===== src/rtl/ps2_pkg.sv =====
// Shared types and constants for the PS/2 byte receiver.
package ps2_pkg;

  typedef enum logic [1:0] {
    IDLE   = 2'd0,
    DATA   = 2'd1,
    PARITY = 2'd2,
    STOP   = 2'd3
  } ps2_state_t;

  localparam logic [7:0] PS2_BREAK_CODE      = 8'hF0;
  localparam int         PS2_DEFAULT_TIMEOUT = 50000;

  // PS/2 frames use odd parity over the data byte plus the parity bit.
  function automatic logic odd_parity_ok(input logic [7:0] data, input logic parity);
    return ^{data, parity};
  endfunction

endpackage


===== src/rtl/ps2_sync_edge.sv =====
// Multi-stage synchronizer plus falling-edge detector for the PS/2 lines.
// Every flop resets to 1 so an idle bus never produces a spurious edge.
module ps2_sync_edge #(
  parameter int WIDTH       = 2,
  parameter int SYNC_STAGES = 2
) (
  input  logic             clock,
  input  logic             reset_signal,
  input  logic [WIDTH-1:0] async_in,
  output logic [WIDTH-1:0] sync,
  output logic [WIDTH-1:0] fall
);

  logic [WIDTH-1:0] stages [SYNC_STAGES];
  logic [WIDTH-1:0] prev;

  // Synchronizer chain and previous-value register.
  always_ff @(posedge clock) begin
    if (reset_signal) begin
      for (int i = 0; i < SYNC_STAGES; i++) begin
        stages[i] <= '1;
      end
      prev <= '1;
    end else begin
      stages[0] <= async_in;
      for (int i = 1; i < SYNC_STAGES; i++) begin
        stages[i] <= stages[i-1];
      end
      prev <= stages[SYNC_STAGES-1];
    end
  end

  assign sync = stages[SYNC_STAGES-1];
  assign fall = prev & ~stages[SYNC_STAGES-1];

endmodule


===== src/rtl/ps2_byte_receiver.sv =====
// PS/2 keyboard byte receiver: start, 8 data bits LSB first, odd parity, stop.
// Optional key-release filtering is enabled with macro PS2_BREAK_FILTER_EN.
module ps2_byte_receiver
  import ps2_pkg::*;
#(
  parameter int TIMEOUT_CYCLES = PS2_DEFAULT_TIMEOUT,
  parameter int SYNC_STAGES    = 2
) (
  input  logic       clock,
  input  logic       reset_signal,
  input  logic       ps2_clk,
  input  logic       ps2_data,
  output logic [7:0] rx_byte,
  output logic       rx_valid,
  output logic       parity_error,
  output logic       frame_error
);

  localparam int              TW           = $clog2(TIMEOUT_CYCLES + 1);
  localparam logic [TW-1:0]   TIMEOUT_LAST = TW'(TIMEOUT_CYCLES - 1);

  logic [1:0]    line_sync;
  logic [1:0]    line_fall;
  logic          clk_fall;
  logic          data_bit;
  logic          unused_lines;

  ps2_state_t    state, state_next;
  logic [2:0]    bit_count, bit_count_next;
  logic [TW-1:0] timeout_count, timeout_next;
  logic [7:0]    shift_reg, shift_next;
  logic          parity_bit, parity_next;
  logic [7:0]    rx_byte_next;
  logic          valid_next, perr_next, ferr_next;
`ifdef PS2_BREAK_FILTER_EN
  logic          break_pending, pending_next;
`endif

  ps2_sync_edge #(
    .WIDTH       (2),
    .SYNC_STAGES (SYNC_STAGES)
  ) u_sync_edge (
    .clock        (clock),
    .reset_signal (reset_signal),
    .async_in     ({ps2_clk, ps2_data}),
    .sync         (line_sync),
    .fall         (line_fall)
  );

  assign clk_fall     = line_fall[1];
  assign data_bit     = line_sync[0];
  assign unused_lines = line_sync[1] ^ line_fall[0];

  // Next-state, datapath and pulse decode.
  always_comb begin
    state_next     = state;
    bit_count_next = bit_count;
    timeout_next   = timeout_count;
    shift_next     = shift_reg;
    parity_next    = parity_bit;
    rx_byte_next   = rx_byte;
    valid_next     = 1'b0;
    perr_next      = 1'b0;
    ferr_next      = 1'b0;
`ifdef PS2_BREAK_FILTER_EN
    pending_next   = break_pending;
`endif

    if (state == IDLE) begin
      timeout_next = '0;
      if (clk_fall && !data_bit) begin
        state_next     = DATA;
        bit_count_next = 3'd0;
      end else begin
        ferr_next = clk_fall;
      end
    end else if (!clk_fall) begin
      // Stalled frame: give up and discard whatever was shifted in.
      if (timeout_count == TIMEOUT_LAST) begin
        ferr_next      = 1'b1;
        state_next     = IDLE;
        bit_count_next = 3'd0;
        timeout_next   = '0;
        shift_next     = 8'h00;
      end else begin
        timeout_next = timeout_count + TW'(1);
      end
    end else begin
      timeout_next = '0;
      case (state)
        DATA: begin
          shift_next     = {data_bit, shift_reg[7:1]};
          bit_count_next = bit_count + 3'd1;
          if (bit_count == 3'd7) begin
            state_next = PARITY;
          end else begin
            state_next = DATA;
          end
        end
        PARITY: begin
          parity_next = data_bit;
          state_next  = STOP;
        end
        STOP: begin
          state_next     = IDLE;
          bit_count_next = 3'd0;
          if (!data_bit) begin
            ferr_next = 1'b1;
          end else if (!odd_parity_ok(shift_reg, parity_bit)) begin
            perr_next = 1'b1;
          end else begin
`ifdef PS2_BREAK_FILTER_EN
            if (break_pending) begin
              pending_next = 1'b0;
            end else if (shift_reg == PS2_BREAK_CODE) begin
              pending_next = 1'b1;
            end else begin
              rx_byte_next = shift_reg;
              valid_next   = 1'b1;
            end
`else
            rx_byte_next = shift_reg;
            valid_next   = 1'b1;
`endif
          end
        end
        default: begin
          state_next = IDLE;
        end
      endcase
    end

`ifdef PS2_BREAK_FILTER_EN
    pending_next = pending_next & ~(perr_next | ferr_next);
`endif
  end

  // State, datapath and registered output pulses.
  always_ff @(posedge clock) begin
    if (reset_signal) begin
      state         <= IDLE;
      bit_count     <= 3'd0;
      timeout_count <= '0;
      shift_reg     <= 8'h00;
      parity_bit    <= 1'b0;
      rx_byte       <= 8'h00;
      rx_valid      <= 1'b0;
      parity_error  <= 1'b0;
      frame_error   <= 1'b0;
`ifdef PS2_BREAK_FILTER_EN
      break_pending <= 1'b0;
`endif
    end else begin
      state         <= state_next;
      bit_count     <= bit_count_next;
      timeout_count <= timeout_next;
      shift_reg     <= shift_next;
      parity_bit    <= parity_next;
      rx_byte       <= rx_byte_next;
      rx_valid      <= valid_next;
      parity_error  <= perr_next;
      frame_error   <= ferr_next;
`ifdef PS2_BREAK_FILTER_EN
      break_pending <= pending_next;
`endif
    end
  end

endmodule

===== config.mk =====
export PLATFORM = ihp-sg13g2
export DESIGN_NAME = ps2_byte_receiver
export DESIGN_NICKNAME = d
export VERILOG_FILES = /design/src/rtl/ps2_pkg.sv /design/src/rtl/ps2_sync_edge.sv /design/src/rtl/ps2_byte_receiver.sv
export SDC_FILE = /design/constraint.sdc
export NUM_CORES = 1
export LEC_CHECK = 0
export BUFFER_PORTS_ARGS = -buffer_cell sg13g2_buf_4
export CAP_MARGIN = 10
export CORE_MARGIN = 18
export CORE_UTILIZATION = 50
export DETAILED_ROUTE_END_ITERATION = 8
export PLACE_DENSITY = 0.76
export SLEW_MARGIN = 20
export SYNTH_ARGS = -nofsm -noshare
export SYNTH_HDL_FRONTEND = slang
export SYNTH_SLANG_ARGS = --single-unit

===== constraint.sdc =====
create_clock -name clock -period 1.8 [get_ports clock]
set_clock_uncertainty 0.15 [all_clocks]
set_input_delay 0.27 -clock clock [delete_from_list [all_inputs] [get_ports clock]]
set_output_delay 0.27 -clock clock [all_outputs]
set_load 0.02 [all_outputs]

# Word level (Yosys, flattened, before mapping)
# Memories as Yosys holds them, arrays and structs flattened.
# Index checks and enable logic that the tools add are counted.
# word_totals
register_bits	43
ram_bits	4
out_inout_bits	11
romBits	0
word_cells	69
n_memories	1
latch_bits	0
# op_classes
mul	0
n_div	0
n_reduce_logical	13
order_cmp	0
n_shift	0
muxes	27
n_bitwise	8
n_addsub	2
n_eq_ne	8
# memory_table
name	words	width	rd	rd_clocked_by_memory_dff	write_ports	line	source
u_sync_edge.stages	2	2	2	0	2	ps2_sync_edge.sv:14	logic [WIDTH-1:0] stages [SYNC_STAGES];
# op_table
cell	count
8-bit two-way mux	3
16-bit by 1-bit adder with 16-bit output (second input constant)	1
16-bit equality test (second input constant)	1
2-bit two-way mux	7
3-bit two-way mux	4
1-bit two-way mux	11
3-bit AND reduction	3
9-bit XOR reduction	1
3-bit one-hot mux with 2 select lines	1
5-bit AND reduction	1
5-bit OR reduction	1
2-bit equality test (second input constant)	2
2-bit by 1-bit != test with 1-bit output (second input constant)	2
4-bit by 1-bit != test with 1-bit output (second input constant)	1
1-bit NOT	4
2-bit one-hot mux with 2 select lines	1
4-bit OR reduction	1
3-bit by 1-bit adder with 3-bit output (second input constant)	1
3-bit equality test (second input constant)	1
3-bit nonzero test	1
2-bit bitwise AND	1
2-bit by 1-bit equality test with 1-bit output (second input constant)	1
2-bit logical NOT	1
2-bit NOT	1
other kinds (5)	6

# Logic depth before layout (Yosys ltp)
# Gate-level depths: netlist of run 1.
# depth
depth_word	5
depth_mapped	7
mapped_depth_nobuf	5

# By module
# From an unflattened synthesis of run 1, not the netlist that was laid out.
# hier_totals
cells_unflattened	244
hier_area_um2	4358.2
# modules_own_cells
module	seq_area_each_um2	area_per_inst_um2	cells_each	instances
ps2_byte_receiver	2008.5	3969.9	227	1
ps2_sync_edge	293.9	388.3	17	1

# Worst setup path before layout of run 1
# No wires, ideal clock.
# synth_timing
path_kind	register to register
from	register shift_reg[4]
to	register rx_byte[0]
stages_incl_launch_ff	7
synth_period_minus_slack_ps	1227
path_buffers	1
arrival_time_ps	959
setup_ps	118
path_slack_ps	573
cell_sequence	dfrbpq_1 xnor2_1 xnor2_1 xnor2_1 mux2_2 buf_8 mux2_1
# synth_between
elab_chain_len	2
# synth_lines
element	line	source
start, declared	ps2_byte_receiver.sv:31	logic [7:0] shift_reg, shift_next;
start signal, assigned	ps2_byte_receiver.sv:157	shift_reg <= shift_next;
9-bit XOR reduction	ps2_pkg.sv:16	return ^{data, parity};
5-bit AND reduction (no line)	n/a	
end signal, assigned	ps2_byte_receiver.sv:159	rx_byte <= rx_byte_next;
end, declared	ps2_byte_receiver.sv:13	output logic [7:0] rx_byte,
# No other way between the ends.
# A chain may end at the register's enable or synchronous reset.

# Final worst setup path of run 1
# layout_timing
from	register u_sync_edge.prev[1] (read register of u_sync_edge.stages)
to	register rx_byte[2]
# layout_between
elab_chain_len	2
# layout_lines
element	line	source
start, declared	ps2_sync_edge.sv:15	logic [WIDTH-1:0] prev;
2-bit bitwise AND	ps2_sync_edge.sv:34	assign fall = prev & ~stages[SYNC_STAGES-1];
5-bit AND reduction (no line)	n/a	
# No other way between the ends.

==> impl_metrics.tcl, run 1 <==
set metrics [dict create \
    status "finished clean" \
    path_max_fanout 8 \
    slew_viol_final 0 \
    drc 0 \
    pre_cts_slack_ns 0.3331 \
    drt_wl_total_um 5746 \
    grtUsageTotal_pct 5.516 \
    htreeDepth 3 \
    cts_setup_buffers 0 \
    drt_iter0_drc 47 \
    drtAntennaViolNets 0 \
    core_area_um2 7929 \
    rows 23 \
    num_vias 1628 \
    cts_buffer_depth 2 \
    taps 0 \
    cts_hold_buf 0 \
    finalHoldViolations 0 \
    setup_tns_ns 0 \
    antenna_found_initial 0 \
    die_y_um 127.5 \
    rsz0062_at_grt "no" \
    fin_ws_ns 0.3295 \
    drv_fanout 0 \
    cts_buffers 9 \
    p_leak_nw 211.9 \
    period_share_pct 81.70 \
    critPathArrivalTime_ns 1.43 \
    port_buffers 14 \
    diodes 0 \
    grt_max_degree 9 \
    syn2layout_area_growth_pct 15.01 \
    cap_viol_max_count 0 \
    vias_per_cell 5.320 \
    critPathKind "register to register" \
    ys_ff_latch 46 \
    power_density_nw_per_um2 376.6 \
    wl_per_cell_um 18.78 \
    ctsResizeCount 0 \
    synth_warnings 1 \
    relSlewSlack_pct 90.17 \
    largest_reg_flops 16 \
    yosysSeqAreaShare_pct 53.88 \
    gr-total-overflow 0 \
    max_freq_mhz 680.0 \
    min_period_ns 1.471 \
    grt_pass1_wl_um 9943 \
    synth_area_um2 4182 \
    postSynthAreaPerCell_um2 17.65 \
    setup_violations 0 \
    die_area_um2 16240 \
    dp_hpwl_um 4382 \
    cp-end-kind "register" \
    startpoint_type "register" \
    yosys.area.top_type_share_pct 53.88 \
    clkTransAtPathRegs_ns 0.04 \
    chipWidth_um 127.5 \
    synth_area_leader_cell "dfrbpq_1" \
    start_util_pct 52.75 \
    hold_class "primary input to register" \
    first_global_vias 1719 \
    cts_tree "done" \
    first_pass_iters 4 \
    place.gp.congestion 0.4519 \
    worstPathRequired_ns 1.76 \
    cts_sinks 46 \
    synthCells 237 \
    tightest_slew_ns 0.2464 \
    synth_area_leaders "dfrbpq_1 54%, xnor2_1 5.6%, nand3_1 5.0%" \
    fin_nets 310 \
    vdd_drop_max_uv 4138 \
    io_pins 15 \
    drive_above_1_share_pct 9.150 \
    clockRootBuffer "buf_4" \
    ys_types 31 \
    clock_latency_ns 0.23 \
]
## cells by family (layout without fill, tap and decap cells)
kind of cell,Yosys count,after routing,share of synthesized area (%)
other cells,1,46,0.1735
compound gates,22,22,5.119
buf+inv,19,43,3.905
xor+xnor,23,23,7.983
simple gates,117,117,24.99
flops,46,46,53.88
mux,9,9,3.948
## synthesized netlist by cell type
cell type,count
and4_1,2
nand2_1,15
xnor2_1,16
nor2_1,23
or2_1,11
nand4_1,6
nor4_1,3
nor3_1,3
mux2_2,1
nand3b_1,2
buf_4,2
dfrbpq_1,46
a21o_1,1
a21oi_1,13
xor2_1,7
and4_2,1
buf_8,1
tiehi,1
nand2b_1,3
nand3_1,23
o21ai_1,6
and2_1,4
and3_1,1
a221oi_1,2
nor2b_2,1
inv_1,6
buf_1,7
nor2_2,2
nor2b_1,17
mux2_1,8
buf_2,3
## placed cells by master (no fill, tap or decap), types with 2 or more instances in the layout
| master | netlist | layout |
|---|---|---|
| nor2_1 | 23 | 23 |
| nand3_1 | 23 | 23 |
| buf_4 | 2 | 23 |
| a21oi_1 | 13 | 13 |
| a221oi_1 | 2 | 2 |
| buf_1 | 7 | 12 |
| o21ai_1 | 6 | 6 |
| nand4_1 | 6 | 6 |
| xor2_1 | 7 | 7 |
| xnor2_1 | 16 | 16 |
| and2_1 | 4 | 4 |
| and4_1 | 2 | 2 |
| inv_1 | 6 | 8 |
| mux2_1 | 8 | 8 |
| nor2b_1 | 17 | 17 |
| nor3_1 | 3 | 3 |
| nand2_1 | 15 | 15 |
| nand2b_1 | 3 | 3 |
| nor4_1 | 3 | 3 |
| dfrbpq_1 | 46 | 46 |
| nand3b_1 | 2 | 2 |
| or2_1 | 11 | 11 |
| tiehi | 1 | 46 |
| nor2_2 | 2 | 2 |
## final timing paths
check / start / endpoint / slack, ns / depth (start not counted)
worst max-delay path: u_sync_edge.prev[1]$_SDFF_PP1_ / rx_byte[2]$_SDFFE_PP0P_ / 0.33 / 6
worst min-delay path: reset_signal / bit_count[2]$_SDFFE_PP0P_ / 0.05 / 2
worst max register to register: u_sync_edge.prev[1]$_SDFF_PP1_ / rx_byte[2]$_SDFFE_PP0P_ / 0.33 / 6
worst min register to register: u_sync_edge.stages[0][0]$_SDFF_PP1_ / u_sync_edge.stages[0][2]$_SDFF_PP1_ / 0.14 / 1
## critical path, stage by stage (launching register included)
cell,delay (ns)
dfrbpq_1,0.19
nor2b_2,0.18
nand4_1,0.22
nor2b_1,0.10
mux2_2,0.15
buf_1,0.17
mux2_1,0.20
## routing by layer
metal | routed length (um) | track usage [%]
Metal2 | 3183 | 14.68
Metal3 | 2512 | 8.177
Metal4 | 50 | 0
Metal5 | 0 | 0
## per-stage QoR
stage	cells	area, um^2	hold WS, ns	power, mW	utilization (%)
CTS	306	4810	0.04519	1.821	60.66
detailed placement	295	4668	0.1215	1.425	58.88
floorplan	282	4509	0.1165	1.416	-
global route	306	4810	0.02964	1.865	60.66
global placement	295	4668	0.1184	1.425	58.88
finish	306	4810	0.05243	1.811	60.66
## where the power goes
group / switching [mW] / internal [mW]
Clock: 0.216 / 0.187
Sequential: 0.00196 / 1.37
Combinational: 0.0246 / 0.00884
Total: 0.242 / 1.57
## area by class of cell
| type | instances | area [um^2] |
|---|---|---|
| multi-input combinational | 171 | 1758 |
| inverter | 6 | 32.66 |
| clock buffer | 9 | 130.6 |
| sequential | 46 | 2253 |
| timing repair buffer | 26 | 290.3 |
| fill | 423 | 3119 |
| clock inverter | 2 | 10.89 |
| tie | 46 | 333.8 |
(Power assumes the default switching activity.)
==> inputs of run 2 (changes only) <==
ABC_AREA = 1   (was default)
PLACE_DENSITY = 0.77   (was 0.76)
clock period = 1.4 ns   (was 1.8 ns; I/O delays follow)
==> impl_metrics.tcl, run 2 <==
set metrics [dict create \
    status "finished with violations" \
    diodes 0 \
    finalHoldViolations 0 \
    p_comb_share_pct 9.8 \
    setup_tns_ns -0.003688 \
    clockPowerShare_pct 19.5 \
    critPathArrivalTime_ns 1.36 \
    synthCells 230 \
    grt_max_degree 9 \
    drt_wl_total_um 5230 \
    grtUsageTotal_pct 5.020 \
    rows 22 \
    switching_share_pct 17.17 \
    synth_area_leader_cell "dfrbpq_1" \
    first_pass_iters 4 \
    yosysSeqAreaShare_pct 59.09 \
    crit_family "XOR/XNOR gates" \
    min_period_ns 1.404 \
    hold_class "register to register" \
    num-fill-cells 354 \
    die_area_um2 15210 \
    cts_buffers 9 \
    vdd_drop_max_uv 3959 \
    crit_path_frequent_cell "xnor2_1" \
    final_core_util_pct 66.88 \
    port_buffers 14 \
    layout_commonest_cell "tiehi" \
    drv_fanout 0 \
    synth_area_leaders "dfrbpq_1 59%, nor2_1 6.9%, o21ai_1 5.5%" \
    relSlewSlack_pct 93.96 \
    clock_latency_ns 0.22 \
    period_share_pct 100.3 \
    num_vias 1627 \
    internal_power_mw 2.169 \
    timing.critical_path.buf_inv 2 \
    worstPathRequired_ns 1.35 \
    setup_violations 1 \
    first_global_vias 1669 \
    slew_viol_final 0 \
    switchingPower_mw 0.4496 \
    synth_area_um2 3814 \
    drt_iter0_drc 61 \
    synth_common_cells "46 x dfrbpq_1, 36 x nor2_1, 28 x inv_1, 23 x o21ai_1, 21 x a21oi_1" \
    syn2layout_area_growth_pct 26.69 \
    start_util_pct 52.79 \
    taps 0 \
    final_cell_mix "46 x tiehi, 41 x dfrbpq_1, 33 x nor2_1" \
    multi_input_area_um2 1401 \
    holdWs_ns 0.1204 \
    clkTransAtPathRegs_ns 0.04 \
    fin_ws_ns -0.003688 \
    p_leak_nw 176.3 \
    power.share.sequential_pct 70.7 \
    synth_warnings 1 \
    cts_buffer_depth 2 \
    htreeDepth 3 \
    cap_viol_max_count 0 \
    critPathKind "register to register" \
    ys_ff_latch 46 \
    wl_per_cell_um 15.95 \
    synth-main-ff-cell "dfrbpq_1" \
    rsz0062_at_grt "yes" \
    slowest_stage "dfrbpq_1" \
    cp-end-kind "register" \
    drtAntennaViolNets 0 \
    startpoint_type "register" \
    chipWidth_um 123.3 \
    io_pins 15 \
    ys_types 22 \
    drive_above_1_share_pct 16.77 \
    clockRootBuffer "buf_4" \
    worstPathCellList "xnor2_1, xnor2_1, xnor2_1, xnor2_1, nand4_1, buf_4, buf_1, o21ai_1, a21oi_1" \
    place.gp.congestion 0.4647 \
    critPathMaxStageDelay_ns 0.19 \
    yosys.area.top_type_share_pct 59.09 \
    tightest_slew_ns 0.1515 \
    antenna_found_initial 0 \
    cts_sinks 46 \
    power_density_nw_per_um2 542.0 \
    die_y_um 123.3 \
    post-synth-top-count-cell "dfrbpq_1" \
    fin_nets 332 \
    grt_pass1_wl_um 8712 \
    vias_per_cell 4.960 \
    largest_reg_flops 16 \
    drc 0 \
    core_area_um2 7225 \
    dp_hpwl_um 4039 \
    postSynthAreaPerCell_um2 16.58 \
    max_freq_mhz 712.4 \
    regArea_um2 2263 \
    gr-total-overflow 0 \
    cts_tree "done" \
    violations "negative setup slack" \
    path_max_fanout 6 \
]
==> run 2: cell types whose count changed in the layout (fill, tap and decap cells not counted), sizes merged, moves of 9 or more <==
cell | previous run | this run
buf | 35 | 55
inv | 8 | 30
mux2 | 9 | 0
nand3 | 23 | 4
nor2 | 25 | 36
nor2b | 18 | 6
nor3 | 3 | 20
o21ai | 6 | 23
or2 | 11 | 0
==> run 2: power by group through the flow <==
| stage | Sequential [mW] | Combinational (mW) | Clock (mW) |
|---|---|---|---|
| global route | 1.85 | 0.288 | 0.572 |
| floorplan | 1.87 | 0.159 | 0 |
| finish | 1.85 | 0.256 | 0.511 |
| global placement | 1.87 | 0.226 | 0 |
| CTS | 1.85 | 0.235 | 0.528 |
| detailed placement | 1.87 | 0.228 | 0 |
==> run 2: metrics by stage <==
| step | instances | setup slack, ns | area [um^2] | power (mW) |
|---|---|---|---|---|
| final | 328 | -0.003688 | 4832 | 2.619 |
| after global routing | 328 | -0.1337 | 4832 | 2.715 |
| after CTS | 324 | -0.02029 | 4712 | 2.612 |
| after detailed placement | 309 | -0.02205 | 4507 | 2.101 |
| after global placement | 309 | 0.04272 | 4507 | 2.098 |
| after floorplan | 275 | -0.05773 | 4144 | 2.031 |
==> run 2: path summary, 6_finish.rpt <==
| kind | start | to | slack [ns] | depth (start not counted) |
|---|---|---|---|---|
| max reg2reg | shift_reg[4]$_SDFFE_PP0P_ | rx_byte[1]$_SDFFE_PP0P_ | -0.004 | 9 |
| min | u_sync_edge.stages[0][1]$_SDFF_PP1_ | u_sync_edge.stages[0][3]$_SDFF_PP1_ | 0.12 | 1 |
| min reg2reg | u_sync_edge.stages[0][1]$_SDFF_PP1_ | u_sync_edge.stages[0][3]$_SDFF_PP1_ | 0.12 | 1 |
| max | shift_reg[4]$_SDFFE_PP0P_ | rx_byte[1]$_SDFFE_PP0P_ | -0.004 | 9 |
==> run 2: layout make-up <==
type | count | area share [%]
multi-input cells | 148 | 28.99
inverters | 28 | 3.192
tie cells | 46 | 6.909
clock inverters | 2 | 0.2253
repair buffers | 49 | 11.15
flip-flops and latches | 46 | 46.83
clock buffers | 9 | 2.704
==> run 2: cell families after synthesis <==
kind of cell	count (synthesis)	share of synthesized area, %
buf+inv	35	5.328
other cells	1	0.1903
compound gates	45	10.75
xor+xnor	8	3.045
simple gates	95	21.60
flops	46	59.09
==> run 2: layer usage <==
layer / routed length, um / vias to the layer above / track usage, %
Metal5: 0 / - / 0
Metal4: 75 / 0 / 0
Metal3: 2331 / 18 / 8.192
Metal2: 2823 / 663 / 12.41
Metal1: - / 946 / -
==> run 2: timing repair <==
action,4_1_cts,5_1_grt
pin swaps,0,4
endpoints found under the hold margin,6,0
setup buffers,1,5
hold buffers,3,0
cloned,0,0
endpoints found under the setup margin,5,36
gates resized for setup,3,21
==> inputs of run 3 (changes only) <==
BUFFER_PORTS_ARGS = default   (was -buffer_cell sg13g2_buf_4)
DONT_BUFFER_PORTS = 1   (was default)
PLACE_DENSITY = 0.74   (was 0.77)
==> impl_metrics.tcl, run 3 (synthesized netlist as in run 2, its figures left out) <==
set metrics [dict create \
    startpoint_type "register" \
    fin_nets 328 \
    r2r_end "timeout_count[15]$_SDFF_PP0_" \
    rsz0062_at_grt "yes" \
    drt_iter0_drc 57 \
    core_area_um2 7225 \
    drtAntennaViolNets 0 \
    grtUsageTotal_pct 5.224 \
    start_util_pct 52.79 \
    critPathArrivalTime_ns 1.36 \
    hold_depth 3 \
    period_share_pct 99.94 \
    vias_per_cell 4.941 \
    holdPathEnd "timeout_count[8]$_SDFF_PP0_" \
    worst_r2r_path_depth 9 \
    dpl_cell_area_um2 4300 \
    diodes 0 \
    pre_cts_slack_ns -0.02505 \
    drc 0 \
    timing.critical_path.buf_inv 0 \
    num_vias 1601 \
    cts_buffer_depth 2 \
    fin_ws_ns 0.0007788 \
    wl_per_cell_um 16.75 \
    first_pass_iters 4 \
    max_freq_mhz 714.7 \
    status "finished clean" \
    drt_wl_total_um 5428 \
    die_y_um 123.3 \
    cap_viol_max_count 0 \
    r2r_setup_slack_ns 0.0008 \
    min_period_ns 1.399 \
    place.gp.congestion 0.4696 \
    grt_max_degree 9 \
    worstHoldStart "reset_signal" \
    critPathMaxStageDelay_ns 0.19 \
    final_area_um2 4697 \
    drv_fanout 0 \
    drive_above_1_share_pct 13.27 \
    io_pins 15 \
    path_max_fanout 4 \
    slew_viol_final 0 \
    setup_tns_ns 0 \
    worstPathRequired_ns 1.36 \
    chipWidth_um 123.3 \
    clkTransAtPathRegs_ns 0.04 \
    tightest_slew_ns 0.1596 \
    finalHoldViolations 0 \
    hold_class "primary input to register" \
    antenna_found_initial 0 \
    critPathKind "register to register" \
    worstPathCellList "nand2_2, nor3_2, nand4_1, nor3_2, nand4_1, nor3_2, nand2_2, nand2b_2, nor2b_2" \
    cts_tree "done" \
    cts_sinks 46 \
    first_global_vias 1629 \
    syn2layout_area_growth_pct 23.17 \
    p_leak_nw 176.9 \
    crit_path_frequent_cell "nor3_2" \
    grt_pass1_wl_um 9000 \
    final_cell_mix "46 x tiehi, 42 x dfrbpq_1, 34 x buf_1" \
    vdd_drop_max_uv 6662 \
    cp-end-kind "register" \
    largest_reg_flops 16 \
    cts_buffers 9 \
    crit_family "simple AND/OR/NAND/NOR gates" \
    htreeDepth 3 \
    taps 0 \
    clockRootBuffer "buf_4" \
    gr-total-overflow 0 \
    rows 22 \
    setup_violations 0 \
    layout_commonest_cell "tiehi" \
    clock_latency_ns 0.23 \
    final_core_util_pct 65.02 \
    dp_hpwl_um 3982 \
    power_density_nw_per_um2 556.3 \
    r2r_start "timeout_count[1]$_SDFF_PP0_" \
    port_buffers 0 \
    die_area_um2 15210 \
    slowest_stage "dfrbpq_2" \
    relSlewSlack_pct 93.63 \
]
run 3: area by class of cell:
class,count,area [um^2]
fillers,369,2527
flip-flops and latches,46,2261
multi-input cells,148,1406
repair buffers,45,397.4
tie cells,46,333.8
inverters,28,157.9
clock buffers,9,130.6
clock inverters,2,10.89
run 3: routing by layer:
metal / vias to the layer above / GRT usage (%) / routed length, um
Metal5: - / 0 / 0
Metal2: 639 / 12.56 / 2854
Metal4: 0 / 0 / 117
Metal1: 935 / - / -
Metal3: 27 / 8.788 / 2456
run 3: where the power goes:
| group | internal (mW) | switching [mW] |
|---|---|---|
| Combinational | 0.0989 | 0.156 |
| Clock | 0.240 | 0.265 |
| Sequential | 1.83 | 0.0239 |
run 3: timing repair:
action                     CTS  global route
setup buffers               10             4
gates resized for setup      5            21
hold buffers                 3             0
pin swaps                    3             3
hold endpoints to repair     8             0
setup endpoints to repair    8            37
run 3: stage by stage:
stage	cells	power [mW]	hold slack [ns]
2_1_floorplan	275	2.031	0.09696
3_3_place_gp	296	2.088	0.1049
3_5_place_dp	296	2.094	0.1066
4_1_cts	320	2.618	0.009483
5_1_grt	324	2.732	0.02050
6_report	324	2.613	0.02037
run 3: worst max path at each step:
stage | start | end | slack [ns] | cells past startpoint
after CTS | shift_reg[5]$_SDFFE_PP0P_ | rx_byte[5]$_SDFFE_PP0P_ | -0.02 | 8
after global routing | timeout_count[1]$_SDFF_PP0_ | timeout_count[15]$_SDFF_PP0_ | -0.13 | 9
final | timeout_count[1]$_SDFF_PP0_ | timeout_count[15]$_SDFF_PP0_ | 0.0008 | 9
after detailed placement | shift_reg[4]$_SDFFE_PP0P_ | rx_byte[5]$_SDFFE_PP0P_ | -0.03 | 8
after floorplan | timeout_count[1]$_SDFF_PP0_ | timeout_count[15]$_SDFF_PP0_ | -0.06 | 9
after global placement | shift_reg[4]$_SDFFE_PP0P_ | rx_byte[2]$_SDFFE_PP0P_ | 0.02 | 8
run 3: worst min-delay path: stages:
cell and delay, ns:
nor2_1 0.03, inv_1 0.08, nor3_2 0.04
